==> src/rtl/read_data_router_pkg.sv <==
// read_data_router_pkg: shared R-channel interconnect constants.
// Default widths for the router and the RRESP encodings.
package read_data_router_pkg;

  localparam int unsigned DEF_M   = 2;
  localparam int unsigned DEF_S   = 2;
  localparam int unsigned DEF_NOT = 2;

  localparam int unsigned MW  = $clog2(DEF_M);
  localparam int unsigned TW  = $clog2(DEF_NOT);
  localparam int unsigned IDW = MW + TW;

  localparam logic [1:0] RRESP_OKAY   = 2'b00;
  localparam logic [1:0] RRESP_EXOKAY = 2'b01;
  localparam logic [1:0] RRESP_SLVERR = 2'b10;
  localparam logic [1:0] RRESP_DECERR = 2'b11;

  function automatic int unsigned id_w(
    input int unsigned m,
    input int unsigned n
  );
    return $clog2(m) + $clog2(n);
  endfunction

endpackage

==> src/rtl/read_data_router_r_slice.sv <==
// r_slice: one-entry R register slice (load/pop/full).
// Ports: clk, clr, load_i/pop_i, beat in, full_o + beat out.
module r_slice #(
  parameter int DW = 32,
  parameter int TW = 1
) (
  input  logic          clk,
  input  logic          clr,
  input  logic          load_i,
  input  logic          pop_i,
  input  logic [DW-1:0] data_i,
  input  logic [1:0]    resp_i,
  input  logic          last_i,
  input  logic [TW-1:0] tid_i,
  output logic          full_o,
  output logic [DW-1:0] data_o,
  output logic [1:0]    resp_o,
  output logic          last_o,
  output logic [TW-1:0] tid_o
);

  logic          full_q, full_d;
  logic [DW-1:0] data_q, data_d;
  logic [1:0]    resp_q, resp_d;
  logic          last_q, last_d;
  logic [TW-1:0] tid_q, tid_d;

  // Load wins over pop: a same-cycle pop+load replaces the beat.
  always_comb begin
    full_d = full_q;
    data_d = data_q;
    resp_d = resp_q;
    last_d = last_q;
    tid_d  = tid_q;
    if (load_i) begin
      full_d = 1'b1;
      data_d = data_i;
      resp_d = resp_i;
      last_d = last_i;
      tid_d  = tid_i;
    end else if (pop_i) begin
      full_d = 1'b0;
    end
  end

  always_ff @(posedge clk or negedge clr) begin
    if (!clr) begin
      full_q <= 1'b0;
      data_q <= '0;
      resp_q <= '0;
      last_q <= 1'b0;
      tid_q  <= '0;
    end else begin
      full_q <= full_d;
      data_q <= data_d;
      resp_q <= resp_d;
      last_q <= last_d;
      tid_q  <= tid_d;
    end
  end

  assign full_o = full_q;
  assign data_o = data_q;
  assign resp_o = resp_q;
  assign last_o = last_q;
  assign tid_o  = tid_q;

endmodule

==> src/rtl/read_data_router.sv <==
// read_data_router: routes slave R beats to masters via arbiter grants.
// Ports: s_r* slave side, R_*_f arbiter side, m_r* master side.
module read_data_router
  import read_data_router_pkg::*;
#(
  parameter int M                     = 2,
  parameter int S                     = 2,
  parameter int NUM_OUTSTANDING_TRANS = 2,
  parameter int DATA_WIDTH            = 32
) (
  input  logic                                   clk,
  input  logic                                   clr,
  input  logic [S-1:0]                           s_rvalid,
  output logic [S-1:0]                           s_rready,
  input  logic [S*DATA_WIDTH-1:0]                s_rdata,
  input  logic [S*2-1:0]                         s_rresp,
  input  logic [S-1:0]                           s_rlast,
  input  logic [S*($clog2(M)+$clog2(NUM_OUTSTANDING_TRANS))-1:0] s_rid,
  output logic [S-1:0]                           R_request_f,
  output logic [S*($clog2(M)+$clog2(NUM_OUTSTANDING_TRANS))-1:0] R_id_f,
  output logic [S-1:0]                           R_last_f,
  input  logic [S-1:0]                           R_grant_f,
  input  logic [S*$clog2(M)-1:0]                 R_sel_f,
  output logic [M-1:0]                           m_rvalid,
  input  logic [M-1:0]                           m_rready,
  output logic [M*DATA_WIDTH-1:0]                m_rdata,
  output logic [M*2-1:0]                         m_rresp,
  output logic [M-1:0]                           m_rlast,
  output logic [M*$clog2(NUM_OUTSTANDING_TRANS)-1:0] m_rid
);

  localparam int LMW  = $clog2(M);
  localparam int LTW  = $clog2(NUM_OUTSTANDING_TRANS);
  localparam int LIDW = LMW + LTW;
  localparam int SW   = (S > 1) ? $clog2(S) : 1;

  logic                  act_valid;
  logic [SW-1:0]         act_idx;
  logic [LMW-1:0]        dest;
  logic                  can_accept;
  logic                  fire;
  logic [M-1:0]          full;
  logic [M-1:0]          load;
  logic [M-1:0]          pop;
  logic [DATA_WIDTH-1:0] in_data;
  logic [1:0]            in_resp;
  logic                  in_last;
  logic [LTW-1:0]        in_tid;

  assign R_request_f = s_rvalid;
  assign R_id_f      = s_rid;

  // Lowest granted index wins; scan downward so it is written last.
  always_comb begin
    act_valid = 1'b0;
    act_idx   = '0;
    for (int s = S - 1; s >= 0; s--) begin
      if (R_grant_f[s]) begin
        act_valid = 1'b1;
        act_idx   = SW'(s);
      end
    end
  end

  assign dest       = R_sel_f[act_idx*LMW +: LMW];
  assign can_accept = !full[dest] || m_rready[dest];

  always_comb begin
    s_rready = '0;
    if (clr && act_valid && can_accept) begin
      s_rready[act_idx] = 1'b1;
    end
  end

  assign fire     = act_valid && s_rvalid[act_idx] && s_rready[act_idx];
  assign R_last_f = s_rvalid & s_rready & s_rlast;

  assign in_data = s_rdata[act_idx*DATA_WIDTH +: DATA_WIDTH];
  assign in_resp = s_rresp[act_idx*2 +: 2];
  assign in_last = s_rlast[act_idx];
  // Low bits of the RID are the master-local transaction ID.
  assign in_tid  = s_rid[act_idx*LIDW +: LTW];

  assign m_rvalid = full;

  for (genvar m = 0; m < M; m++) begin : g_slice
    assign load[m] = fire && (dest == LMW'(m));
    assign pop[m]  = full[m] && m_rready[m];

    r_slice #(
      .DW (DATA_WIDTH),
      .TW (LTW)
    ) u_slice (
      .clk    (clk),
      .clr    (clr),
      .load_i (load[m]),
      .pop_i  (pop[m]),
      .data_i (in_data),
      .resp_i (in_resp),
      .last_i (in_last),
      .tid_i  (in_tid),
      .full_o (full[m]),
      .data_o (m_rdata[m*DATA_WIDTH +: DATA_WIDTH]),
      .resp_o (m_rresp[m*2 +: 2]),
      .last_o (m_rlast[m]),
      .tid_o  (m_rid[m*LTW +: LTW])
    );
  end

endmodule

==> config.mk <==
export PLATFORM = asap7
export DESIGN_NAME = read_data_router
export DESIGN_NICKNAME = d
export VERILOG_FILES = /design/src/rtl/read_data_router_pkg.sv /design/src/rtl/read_data_router_r_slice.sv /design/src/rtl/read_data_router.sv
export SDC_FILE = /design/constraint.sdc
export NUM_CORES = 1
export LEC_CHECK = 0
export BUFFER_PORTS_ARGS = -buffer_cell BUFx2_ASAP7_75t_R
export CORE_ASPECT_RATIO = 0.8
export CORE_UTILIZATION = 45
export CORNER = WC
export CTS_CLUSTER_DIAMETER = 40
export DETAILED_ROUTE_END_ITERATION = 7
export PLACE_DENSITY = 0.77
export SYNTH_ARGS = -nofsm -noshare
export SYNTH_HDL_FRONTEND = slang
export SYNTH_SLANG_ARGS = --single-unit
==> constraint.sdc <==
# times in ps, capacitances in fF
create_clock -name clk -period 325 [get_ports clk]
set_clock_uncertainty 10 [all_clocks]
set_input_delay 32.5 -clock clk [delete_from_list [all_inputs] [get_ports clk]]
set_output_delay 32.5 -clock clk [all_outputs]
set_load 0.5 [all_outputs]
==> metrics.md, run 1 <==
| Metric | Value |
|---|---|
| Crit share post-route | `1.35` |
| Int Pwr | `526 uW` |
| Place WS | `-58.3 ps` |
| CP arrival | `395 ps` |
| Worst Hold Slack | `approximately 11 ps` |
| Avg Cell Area, Syn | `0.134 um2` |
| Post-DP HPWL | `1.06 mm` |
| Post-Place Cells | `732` |
| Top cells by area, synth | `DFFASRHQNx1, OA21x2, AO21x1` |
| Fin. Hold Viols | `0` |
| Unique masters post-synth | `22` |
| Via density per instance | `6.34` |
| H-tree levels | `3` |
| # nets final | `810` |
| Setup_tns | `-4374 ps` |
| Final Non-Filler Cells | `between 800 and 900` |
| FF+latch count, synth | `74` |
| CP endpoint kind | `output port` |
| 1st-pass router iterations | `4` |
| DRC Markers | `0` |
| Top cell type's share of synthesized area | `0.486` |
| Die area | `178 um2` |
| M3 WL | `between 700 and 800 um` |
| Worst-Margin Slew | `~210 ps` |
| Clock Latency Late Sink | `90 ps` |
| Wire per inst | `between 1.5 and 2 um` |
| Switching share of power | `0.308` |
| Max Transition Viols Final | `0` |
| Max Fclk | `2290 MHz` |
| Critical path class | `register to output port` |
| Area grow syn2layout | `45.2%` |
| Ys Warns | `1` |
| Maxcap violations | `0` |
| Total power | `761 uW` |
| Failing checks | `negative setup slack` |
| Seq. cell area | `~28 um2` |
| Critical-path maximum fanout | `4` |
| Initial core utilization | `0.458` |
| M2 Routed Length | `500 um` |
| Max incr delay on CP | `100 ps` |
| Clk slew on worst S/H paths | `approximately 36 ps` |
| Sink Count | `74` |
| Commonest non-fill, non-tap cells in the layout | `BUFx2, INVx1, OA21x2` |
| Core ar. | `126 um2` |
| DIE HEIGHT | `12.1 um` |
| CTS Buf Count | `9` |
| Slowest stage cell, crit path | `DFFASRHQNx1` |
| Register share of total power | `0.429` |
| Final worst slack | `-112 ps` |
| Maximum vdd drop | `3.18 mV` |
| Antenna diode count | `0` |
| I/O pin total | `168` |
| TritonCTS clock tree | `done` |
| Global route overflow | `0` |
| Detailed Route Iter0 Violations | `102` |
| Vias in the first global route | `4947` |
| Commonest non-fill, non-tap cell in the layout | `BUFx2` |
| Startpoint Class | `register` |
| Leak | `between 800 and 900 nW` |
| # port buffers | `163` |
| Post-Syn Area | `57.8 um2` |
| Share of layout cells above drive strength 1 | `0.536` |
| PwrDens | `9070 nW/um2` |
| Register area share after synthesis | `0.486` |
| Via count | `5105` |
| Hold Path Class | `input port to register` |
| Horiz. Die Dim | `around 15 um` |
| Final setup violating endpoints | `42` |
| Period minus WS final | `437 ps` |
| Global-route wire length before repair | `2.39 mm` |
| Cell Chain, Critical Path | `OR2x2, BUFx6f, INVx3, NOR3x1, OA21x2, AND2x2, BUFx3` |
| Comb pwr share | `0.412` |
| GPL Wtd Cong | `0.550` |
| Cells after Synth | `432` |
| Row count | `37` |
| Routed Antenna Nets | `0` |
| Total detailed-routing wirelength | `1.54 mm` |
| Max_slew headroom | `0.340` |
| Critical Path RT | `approximately 280 ps` |
| Clk root buf | `BUFx4` |
| Pin count of the biggest net entering global routing | `75` |
| M4 WL | `between 200 and 250 um` |
| RSZ-0062 raised after global routing | `true` |
| Reg2Reg Setup Slack | `-111 ps` |
| Filler Cells Inserted | `628` |
| Clock share of power | `0.160` |
| Outcome | `finished with violations` |
| CTS Buffer Depth | `2` |
| Sw Pwr | `234 uW` |
| Total track usage | `0.104` |
| Multi-input gate area | `24.5 um2` |
| Largest area contributor in the netlist | `DFFASRHQNx1` |
area by class of cell:
cell class | instances | area share
Clock inverter | 5 | 0.00435
Clock buffer | 11 | 0.0127
Inverter | 78 | 0.0412
Multi-Input combinational cell | 238 | 0.292
Tap cell | 74 | 0.0257
Sequential cell | 74 | 0.334
Tie cell | 74 | 0.0386
Timing Repair Buffer | 251 | 0.251
through the flow:
step,util,cell area [um2]
detailed placement,0.587,74.1
floorplan,-,61.1
finish,0.664,83.9
global placement,0.587,74.1
global route,0.664,83.9
CTS,0.644,81.3
power groups by stage:
stage / Combinational, mW / Sequential, mW / Clock [mW]
4_1_cts: 0.299 / 0.317 / 0.122
6_report: 0.313 / 0.326 / 0.121
5_1_grt: 0.331 / 0.330 / 0.129
3_5_place_dp: 0.285 / 0.322 / 0
3_3_place_gp: 0.281 / 0.321 / 0
2_1_floorplan: 0.185 / 0.317 / 0
synthesized netlist by cell type (all sizes together):
library cell	instances
INV	78
OA21	76
DFFASRHQN	74
AO21	72
NAND2	42
BUF	41
AND3	37
AND2	3
AND4	2
NOR2	1
NOR3	1
OA22	1
OAI21	1
OR2	1
OR4	1
TIEHI	1
state kept, by name, summed over array words and instances (netlist names):
signal / flops
g_slice.u_slice.data_o: 64
g_slice.u_slice.resp_o: 4
g_slice.u_slice.last_o: 2
g_slice.u_slice.tid_o: 2
g_slice.u_slice.full_o: 2
timing repair:
action | CTS | global route
hold buffers | 36 | 3
endpoints found under the setup margin | 41 | 41
gates resized for setup | 42 | 39
setup buffers | 8 | 2
endpoints found under the hold margin | 65 | 3
gates cloned | 8 | 0
pin swaps | 4 | 5
metal layers:
| layer | share of wire | GRT usage | vias to the layer above |
|---|---|---|---|
| M7 | 0 | 0 | - |
| M4 | 0.14 | 0.0438 | 113 |
| M3 | 0.48 | 0.210 | 412 |
| M6 | 0 | 0 | 0 |
| M2 | 0.32 | 0.227 | 2692 |
| M1 | - | - | 1888 |
| M5 | 0.048 | 0.0327 | 0 |
critical path, delay by kind of cell (launching register included):
kind                   cells  cell delay, ps
AND/OR/NAND/NOR            3              95
flip-flops                 1             100
buffers and inverters      3              66
AO/OA/AOI/OAI              1              43
path summary, 6_finish.rpt:
check,start,end,depth (start not counted)
worst min register to register,g_slice[0].u_slice.resp_o[0],g_slice[0].u_slice.resp_o[0],2
worst min-delay path,s_rdata[45],g_slice[1].u_slice.data_o[13],4
min in group asynchronous,clr,g_slice[0].u_slice.full_o,3
worst max register to register,g_slice[0].u_slice.full_o,g_slice[0].u_slice.data_o[19],9
worst max-delay path,g_slice[0].u_slice.full_o,s_rready[0],7
max in group asynchronous,clr,g_slice[0].u_slice.data_o[26],3
logic make-up (layout without fill, tap and decap cells):
| group | after synthesis | count (layout) | share of synthesized area |
|---|---|---|---|
| AOI/OAI and AO/OA | 150 | 150 | 0.248 |
| buffers and inverters | 119 | 345 | 0.128 |
| DFF | 74 | 74 | 0.486 |
| other | 1 | 74 | 0.000757 |
| and+or+nand+nor | 88 | 88 | 0.138 |
Note: power is estimated with default switching activity, not from simulation.
==> inputs of run 2 (changes only) <==
--- a/config.mk
+++ b/config.mk
@@ -11,7 +11,7 @@
 export CORNER = WC
 export CTS_CLUSTER_DIAMETER = 40
 export DETAILED_ROUTE_END_ITERATION = 7
-export PLACE_DENSITY = 0.77
+export PLACE_DENSITY = 0.74
 export SYNTH_ARGS = -nofsm -noshare
 export SYNTH_HDL_FRONTEND = slang
 export SYNTH_SLANG_ARGS = --single-unit
==> constraint.sdc (replaced) <==
# times in ps, capacitances in fF
create_clock -name clk -period 533 [get_ports clk]
set_clock_uncertainty 10 [all_clocks]
set_input_delay 53.3 -clock clk [delete_from_list [all_inputs] [get_ports clk]]
set_output_delay 53.3 -clock clk [all_outputs]
set_load 0.5 [all_outputs]
==> metrics.md, run 2 (synthesis results as in run 1) <==
| Metric | Value |
|---|---|
| Finished Cell Area | `74.5 um2` |
| Clock Latency Late Sink | `93 ps` |
| Max FFs per register | `64` |
| Wire per inst | `about 1.9 um` |
| CP endpoint kind | `output port` |
| DRC Markers | `0` |
| Multi-input gate area | `22.3 um2` |
| Sink Count | `74` |
| Crit share post-route | `0.890` |
| TritonCTS clock tree | `done` |
| Via density per instance | `about 6.4` |
| Initial core utilization | `0.458` |
| Leak | `between 600 and 700 nW` |
| Clk root buf | `BUFx4` |
| Filler Cells Inserted | `664` |
| Fin. Hold Viols | `0` |
| Seq. cell area | `28.1 um2` |
| Period minus WS final | `474 ps` |
| Hold Path Class | `input port to register` |
| 1st-pass router iterations | `3` |
| CP arrival | `411 ps` |
| Setup_tns | `0 ps` |
| Placed Area | `72.1 um2` |
| Commonest non-fill, non-tap cell in the layout | `BUFx2` |
| Row count | `37` |
| PwrDens | `6100 nW/um2` |
| Worst-Margin Slew | `232 ps` |
| Outcome | `complete, no violations` |
| Share of layout cells above drive strength 1 | `0.427` |
| Total detailed-routing wirelength | `1.40 mm` |
| Routed Antenna Nets | `0` |
| Vias in the first global route | `between 4000 and 5000` |
| Horiz. Die Dim | `14.7 um` |
| Critical path class | `input port to output port` |
| Maximum vdd drop | `roughly 1.6 mV` |
| Area grow syn2layout | `28.9%` |
| Die area | `roughly 180 um2` |
| Startpoint Class | `input port` |
| Max Fclk | `around 2100 MHz` |
| Critical Path RT | `470 ps` |
| Antenna diode count | `0` |
| Global-route wire length before repair | `2.17 mm` |
| CTS Buf Count | `9` |
| Final setup violating endpoints | `0` |
| Post-CTS setup buffer count | `0` |
| Hold path endpoint | `g_slice[1].u_slice.full_o` |
| Post-DP HPWL | `1.03 mm` |
| Max Transition Viols Final | `0` |
| Via count | `4697` |
| Worst reg2reg endpoint | `g_slice[0].u_slice.data_o[13]` |
| Global route overflow | `0` |
| Max_slew headroom | `0.275` |
| Total track usage | `0.0961` |
| Reg2Reg Setup Slack | `105 ps` |
| GPL Wtd Cong | `0.561` |
| Pin count of the biggest net entering global routing | `74` |
| I/O pin total | `approximately 170` |
| Worst reg2reg path depth | `6` |
| Maxcap violations | `0` |
| DIE HEIGHT | `12.1 um` |
| RR Startpoint | `g_slice[0].u_slice.full_o` |
| RSZ-0062 raised after global routing | `false` |
| Detailed Route Iter0 Violations | `between 100 and 150` |
| Worst Hold Slack | `about 8.6 ps` |
| Hold Path Stages | `4` |
| Hold_sp | `m_rready[1]` |
| CTS Buffer Depth | `2` |
| Commonest non-fill, non-tap cells in the layout | `BUFx2, INVx1, OA21x2` |
| Core ar. | `about 130 um2` |
| Final Core Density | `0.590` |
| # port buffers | `between 150 and 200` |
| Total power | `454 uW` |
| Clk slew on worst S/H paths | `35 ps` |
| # nets final | `between 700 and 800` |
| Critical-path maximum fanout | `18` |
| H-tree levels | `3` |
| Post-CTS resize count | `0` |
[run 2: changes by cell type in the layout (fill, tap and decap cells not counted)]
cell     change
NAND2x2     -38
INVx1        +1
BUFx2       -43
NAND2x1     +38
OR4x2        -1
BUFx10       +2
BUFx8        +2
OR4x1        +1
BUFx6f      -12
INVx3        -3
BUFx3        -9
BUFx12f      -8
[run 2: repair_timing]
item                                    4_1_cts  5_1_grt
hold endpoints to repair                      3        0
hold buffers                                  6        0
endpoints found under the setup margin        0        0
[run 2: final cells by class]
type / instances / area share
Timing Repair Buffer: 181 / 0.180
Clock inverter: 3 / 0.00294
Inverter: 78 / 0.0460
Tie cell: 74 / 0.0435
Tap cell: 74 / 0.0290
Sequential cell: 74 / 0.377
Clock buffer: 13 / 0.0225
Multi-Input combinational cell: 238 / 0.299
[run 2: where the power goes]
part / leakage [nW] / switching [mW] / internal, mW
clock: 33.1 / 0.0446 / 0.0476
sequential: 196 / 0.0186 / 0.174
combinational: 456 / 0.0676 / 0.101
[run 2: layer usage]
metal	global-route usage	part of all wire	vias up	wire length [um]
M1	-	-	1748	-
M2	0.214	0.36	2496	498
M3	0.173	0.45	353	625
M4	0.0519	0.14	100	197
M5	0.0404	0.058	0	82
M6	0	0	0	0
M7	0	0	-	0
[run 2: worst max path at each step]
stage	from	endpoint	slack [ps]
global route	R_grant_f[0]	R_last_f[0]	48
detailed placement	R_grant_f[0]	g_slice[1].u_slice.data_o[29]	57
CTS	R_grant_f[0]	R_last_f[0]	60
floorplan	g_slice[0].u_slice.full_o	g_slice[0].u_slice.data_o[14]	170
global placement	R_grant_f[0]	g_slice[1].u_slice.data_o[29]	67
finish	R_grant_f[0]	R_last_f[0]	59
[run 2: through the flow]
stage          worst slack, ps  std cells
2_1_floorplan              170        505
3_3_place_gp              67.1        713
3_5_place_dp              56.8        713
4_1_cts                   59.8        735
5_1_grt                   48.3        735
6_report                  58.9        735
[run 2: worst max-delay path, stage by stage]
cell    delay, ps
BUFx2          38
INVx2          54
AND3x2         65
OA22x2         63
OA21x2         52
AND4x1         51
BUFx2          30
==> inputs of run 3 (changes only) <==
--- a/config.mk
+++ b/config.mk
@@ -14,4 +14,6 @@
 export PLACE_DENSITY = 0.74
 export SYNTH_ARGS = -nofsm -noshare
 export SYNTH_HDL_FRONTEND = slang
+export SYNTH_HIERARCHICAL = 1
+export SYNTH_MINIMUM_KEEP_SIZE = 0
 export SYNTH_SLANG_ARGS = --single-unit
==> constraint.sdc (replaced) <==
# times in ps, capacitances in fF
create_clock -name clk -period 533 [get_ports clk]
set_clock_uncertainty 10 [all_clocks]
set_input_delay 79.95 -clock clk [delete_from_list [all_inputs] [get_ports clk]]
set_output_delay 79.95 -clock clk [all_outputs]
set_load 0.5 [all_outputs]
==> metrics.md, run 3 <==
| Metric | Value |
|---|---|
| Avg Cell Area, Syn | `0.137 um2` |
| RR Startpoint | `g_slice[1].u_slice/full_o` |
| Hold_sp | `m_rready[1]` |
| Hold Path Class | `input port to register` |
| Post-Syn Area | `58.3 um2` |
| Final worst slack | `about 63 ps` |
| Comb pwr share | `0.378` |
| Busiest grt layer | `M2` |
| Startpoint Class | `register` |
| Register share of total power | `0.417` |
| Global route overflow | `0` |
| Max Transition Viols Final | `0` |
| Pin count of the biggest net entering global routing | `71` |
| Via count | `4484` |
| Cells after Synth | `425` |
| Crit share post-route | `0.882` |
| M2 usage | `0.222` |
| Share of layout cells above drive strength 1 | `0.551` |
| Max incr delay on CP | `102 ps` |
| Sw Pwr | `between 100 and 150 uW` |
| Commonest non-fill, non-tap cells in the layout | `BUFx2, AO21x2, INVx1` |
| M3 usage | `0.172` |
| DIE HEIGHT | `12.2 um` |
| Max FFs per register | `64` |
| CP arrival | `380 ps` |
| Sink Count | `between 70 and 80` |
| Commonest cells in the netlist | `AO21x2, INVx1, AND2x2, DFFASRHQNx1, AND3x1` |
| Critical-path maximum fanout | `5` |
| Hold path endpoint | `g_slice[1].u_slice/full_o` |
| Detailed Route Iter0 Violations | `around 100` |
| Ys flop type | `DFFASRHQNx1` |
| Maxcap violations | `0` |
| CP endpoint kind | `output port` |
| Area grow syn2layout | `27.0%` |
| Register area share after synthesis | `0.481` |
| Grt M4 use | `0.0616` |
| PwrDens | `approximately 6300 nW/um2` |
| Maximum vdd drop | `1.85 mV` |
| Antenna diode count | `0` |
| Top cells by area, synth | `DFFASRHQNx1, AO21x2, AND2x2` |
| Setup_tns | `0 ps` |
| # nets final | `730` |
| Worst reg2reg endpoint | `g_slice[1].u_slice/data_o[25]` |
| Clock share of power | `0.205` |
| Row count | `37` |
| Initial core utilization | `0.460` |
| Routed Antenna Nets | `0` |
| Slowest stage cell, crit path | `DFFASRHQNx1` |
| Crit path top cell by count | `OA21x2` |
| Post-CTS setup buffer count | `0` |
| Core ar. | `127 um2` |
| Largest area contributor in the netlist | `DFFASRHQNx1` |
| Reg2Reg Setup Slack | `around 66 ps` |
| 1st-pass router iterations | `4` |
| Wire per inst | `around 1.9 um` |
| Final setup violating endpoints | `0` |
| # port buffers | `163` |
| Switching share of power | `0.282` |
| Fin. Hold Viols | `0` |
| Ys Warns | `34` |
| Unique masters post-synth | `20` |
| CTS Buf Count | `9` |
| Post-DP HPWL | `1.02 mm` |
| Outcome | `complete, no violations` |
| I/O pin total | `168` |
| Top cell type's share of synthesized area | `0.481` |
| Max_slew headroom | `0.323` |
| Global-route wire length before repair | `2.19 mm` |
| Clk slew on worst S/H paths | `roughly 32 ps` |
| Clock Latency Late Sink | `91 ps` |
| FF+latch count, synth | `74` |
| Critical path class | `register to output port` |
| Period minus WS final | `470 ps` |
| TritonCTS clock tree | `done` |
| Critical Path RT | `443 ps` |
| Hold Path Stages | `3` |
| Worst-Margin Slew | `217 ps` |
| Clk root buf | `BUFx4` |
| RSZ-0062 raised after global routing | `false` |
| Via density per instance | `around 6.2` |
| Filler Cells Inserted | `715` |
| CTS Buffer Depth | `2` |
| Most common cell in the netlist | `AO21x2` |
| Commonest non-fill, non-tap cell in the layout | `BUFx2` |
| GPL Wtd Cong | `approximately 0.56` |
| Place WS | `21.4 ps` |
| Async S/R FF share, synth | `1.00` |
| Int Pwr | `332 uW` |
| Max Fclk | `2130 MHz` |
| Total track usage | `0.0966` |
| Cell Chain, Critical Path | `INVx1, INVx1, OA21x2, OA21x2, OA21x2, BUFx2` |
| DRC Markers | `0` |
| Die area | `179 um2` |
| H-tree levels | `3` |
| Total detailed-routing wirelength | `1.39 mm` |
| Worst reg2reg path depth | `7` |
| Horiz. Die Dim | `roughly 15 um` |
| Vias in the first global route | `4467` |
| Leak | `814 nW` |
run 3: cell types whose count changed in the layout (fill, tap and decap cells not counted), moves of 3 or more:
cell     before  now
AO21x1       72   24
OA21x2       76    8
BUFx2       175  167
AO21x2        0   84
NAND2x1      41    0
AND3x1       36   39
AND2x4        0    3
AND2x2        3   74
run 3: worst max-delay path by stage:
stage,end,start,cells after the start
global route,R_last_f[1],g_slice[0].u_slice/full_o,6
finish,s_rready[0],g_slice[1].u_slice/full_o,6
CTS,s_rready[0],g_slice[1].u_slice/full_o,6
floorplan,g_slice[1].u_slice/data_o[20],g_slice[1].u_slice/full_o,9
global placement,g_slice[0].u_slice/data_o[25],R_grant_f[0],7
detailed placement,g_slice[0].u_slice/data_o[18],R_grant_f[0],7
run 3: what timing repair did:
action | in CTS | in global routing
hold buffers | 2 | 0
hold endpoints to repair | 4 | 0
gates resized for setup | 0 | 0
run 3: logic make-up (layout without fill, tap and decap cells):
| group | after synthesis | count (layout) | synth area share |
|---|---|---|---|
| AO/OA/AOI/OAI | 120 | 120 | 0.206 |
| AND/OR/NAND/NOR | 118 | 118 | 0.182 |
| buffers and inverters | 111 | 264 | 0.129 |
| flip-flops | 74 | 74 | 0.481 |
| other | 2 | 74 | 0.00150 |
run 3: power by group through the flow:
stage	registers (mW)	logic (mW)	clock network (mW)
floorplan	0.195	0.105	0
global placement	0.196	0.175	0
detailed placement	0.197	0.176	0
CTS	0.194	0.178	0.0962
global route	0.195	0.187	0.101
finish	0.193	0.175	0.0951
run 3: layout make-up:
type,instances,area (um2),area share
Timing Repair Buffer,169,12.4,0.168
Multi-Input combinational cell,238,22.6,0.305
Tap cell,74,2.16,0.0291
Clock buffer,15,1.95,0.0264
Sequential cell,74,28.1,0.379
Inverter,80,3.62,0.0488
Tie cell,74,3.24,0.0437
run 3: per-layer routing:
metal  up-vias  wire [um]
M1        1693          -
M2        2335        500
M3         371        589
M4          85        247
M5           0         56
M6           0          0
M7           -          0
run 3: metrics by stage:
stage | power (mW) | util | hold slack, ps | cells | instance area, um2
final | 0.464 | 0.584 | 14.8 | 724 | 74.1
after floorplan | 0.299 | - | 41.7 | 497 | 61.4
after global placement | 0.370 | 0.568 | 66.2 | 707 | 72.0
after CTS | 0.467 | 0.584 | 11.5 | 724 | 74.1
after detailed placement | 0.373 | 0.568 | 66.3 | 707 | 72.0
after global routing | 0.483 | 0.584 | 7.05 | 724 | 74.1
run 3: worst max-delay path, delay by kind of cell, from the launching register on:
kind	cells	cell delay (ps)
buffers and inverters	3	76
DFF	1	102
AOI/OAI and AO/OA	3	110
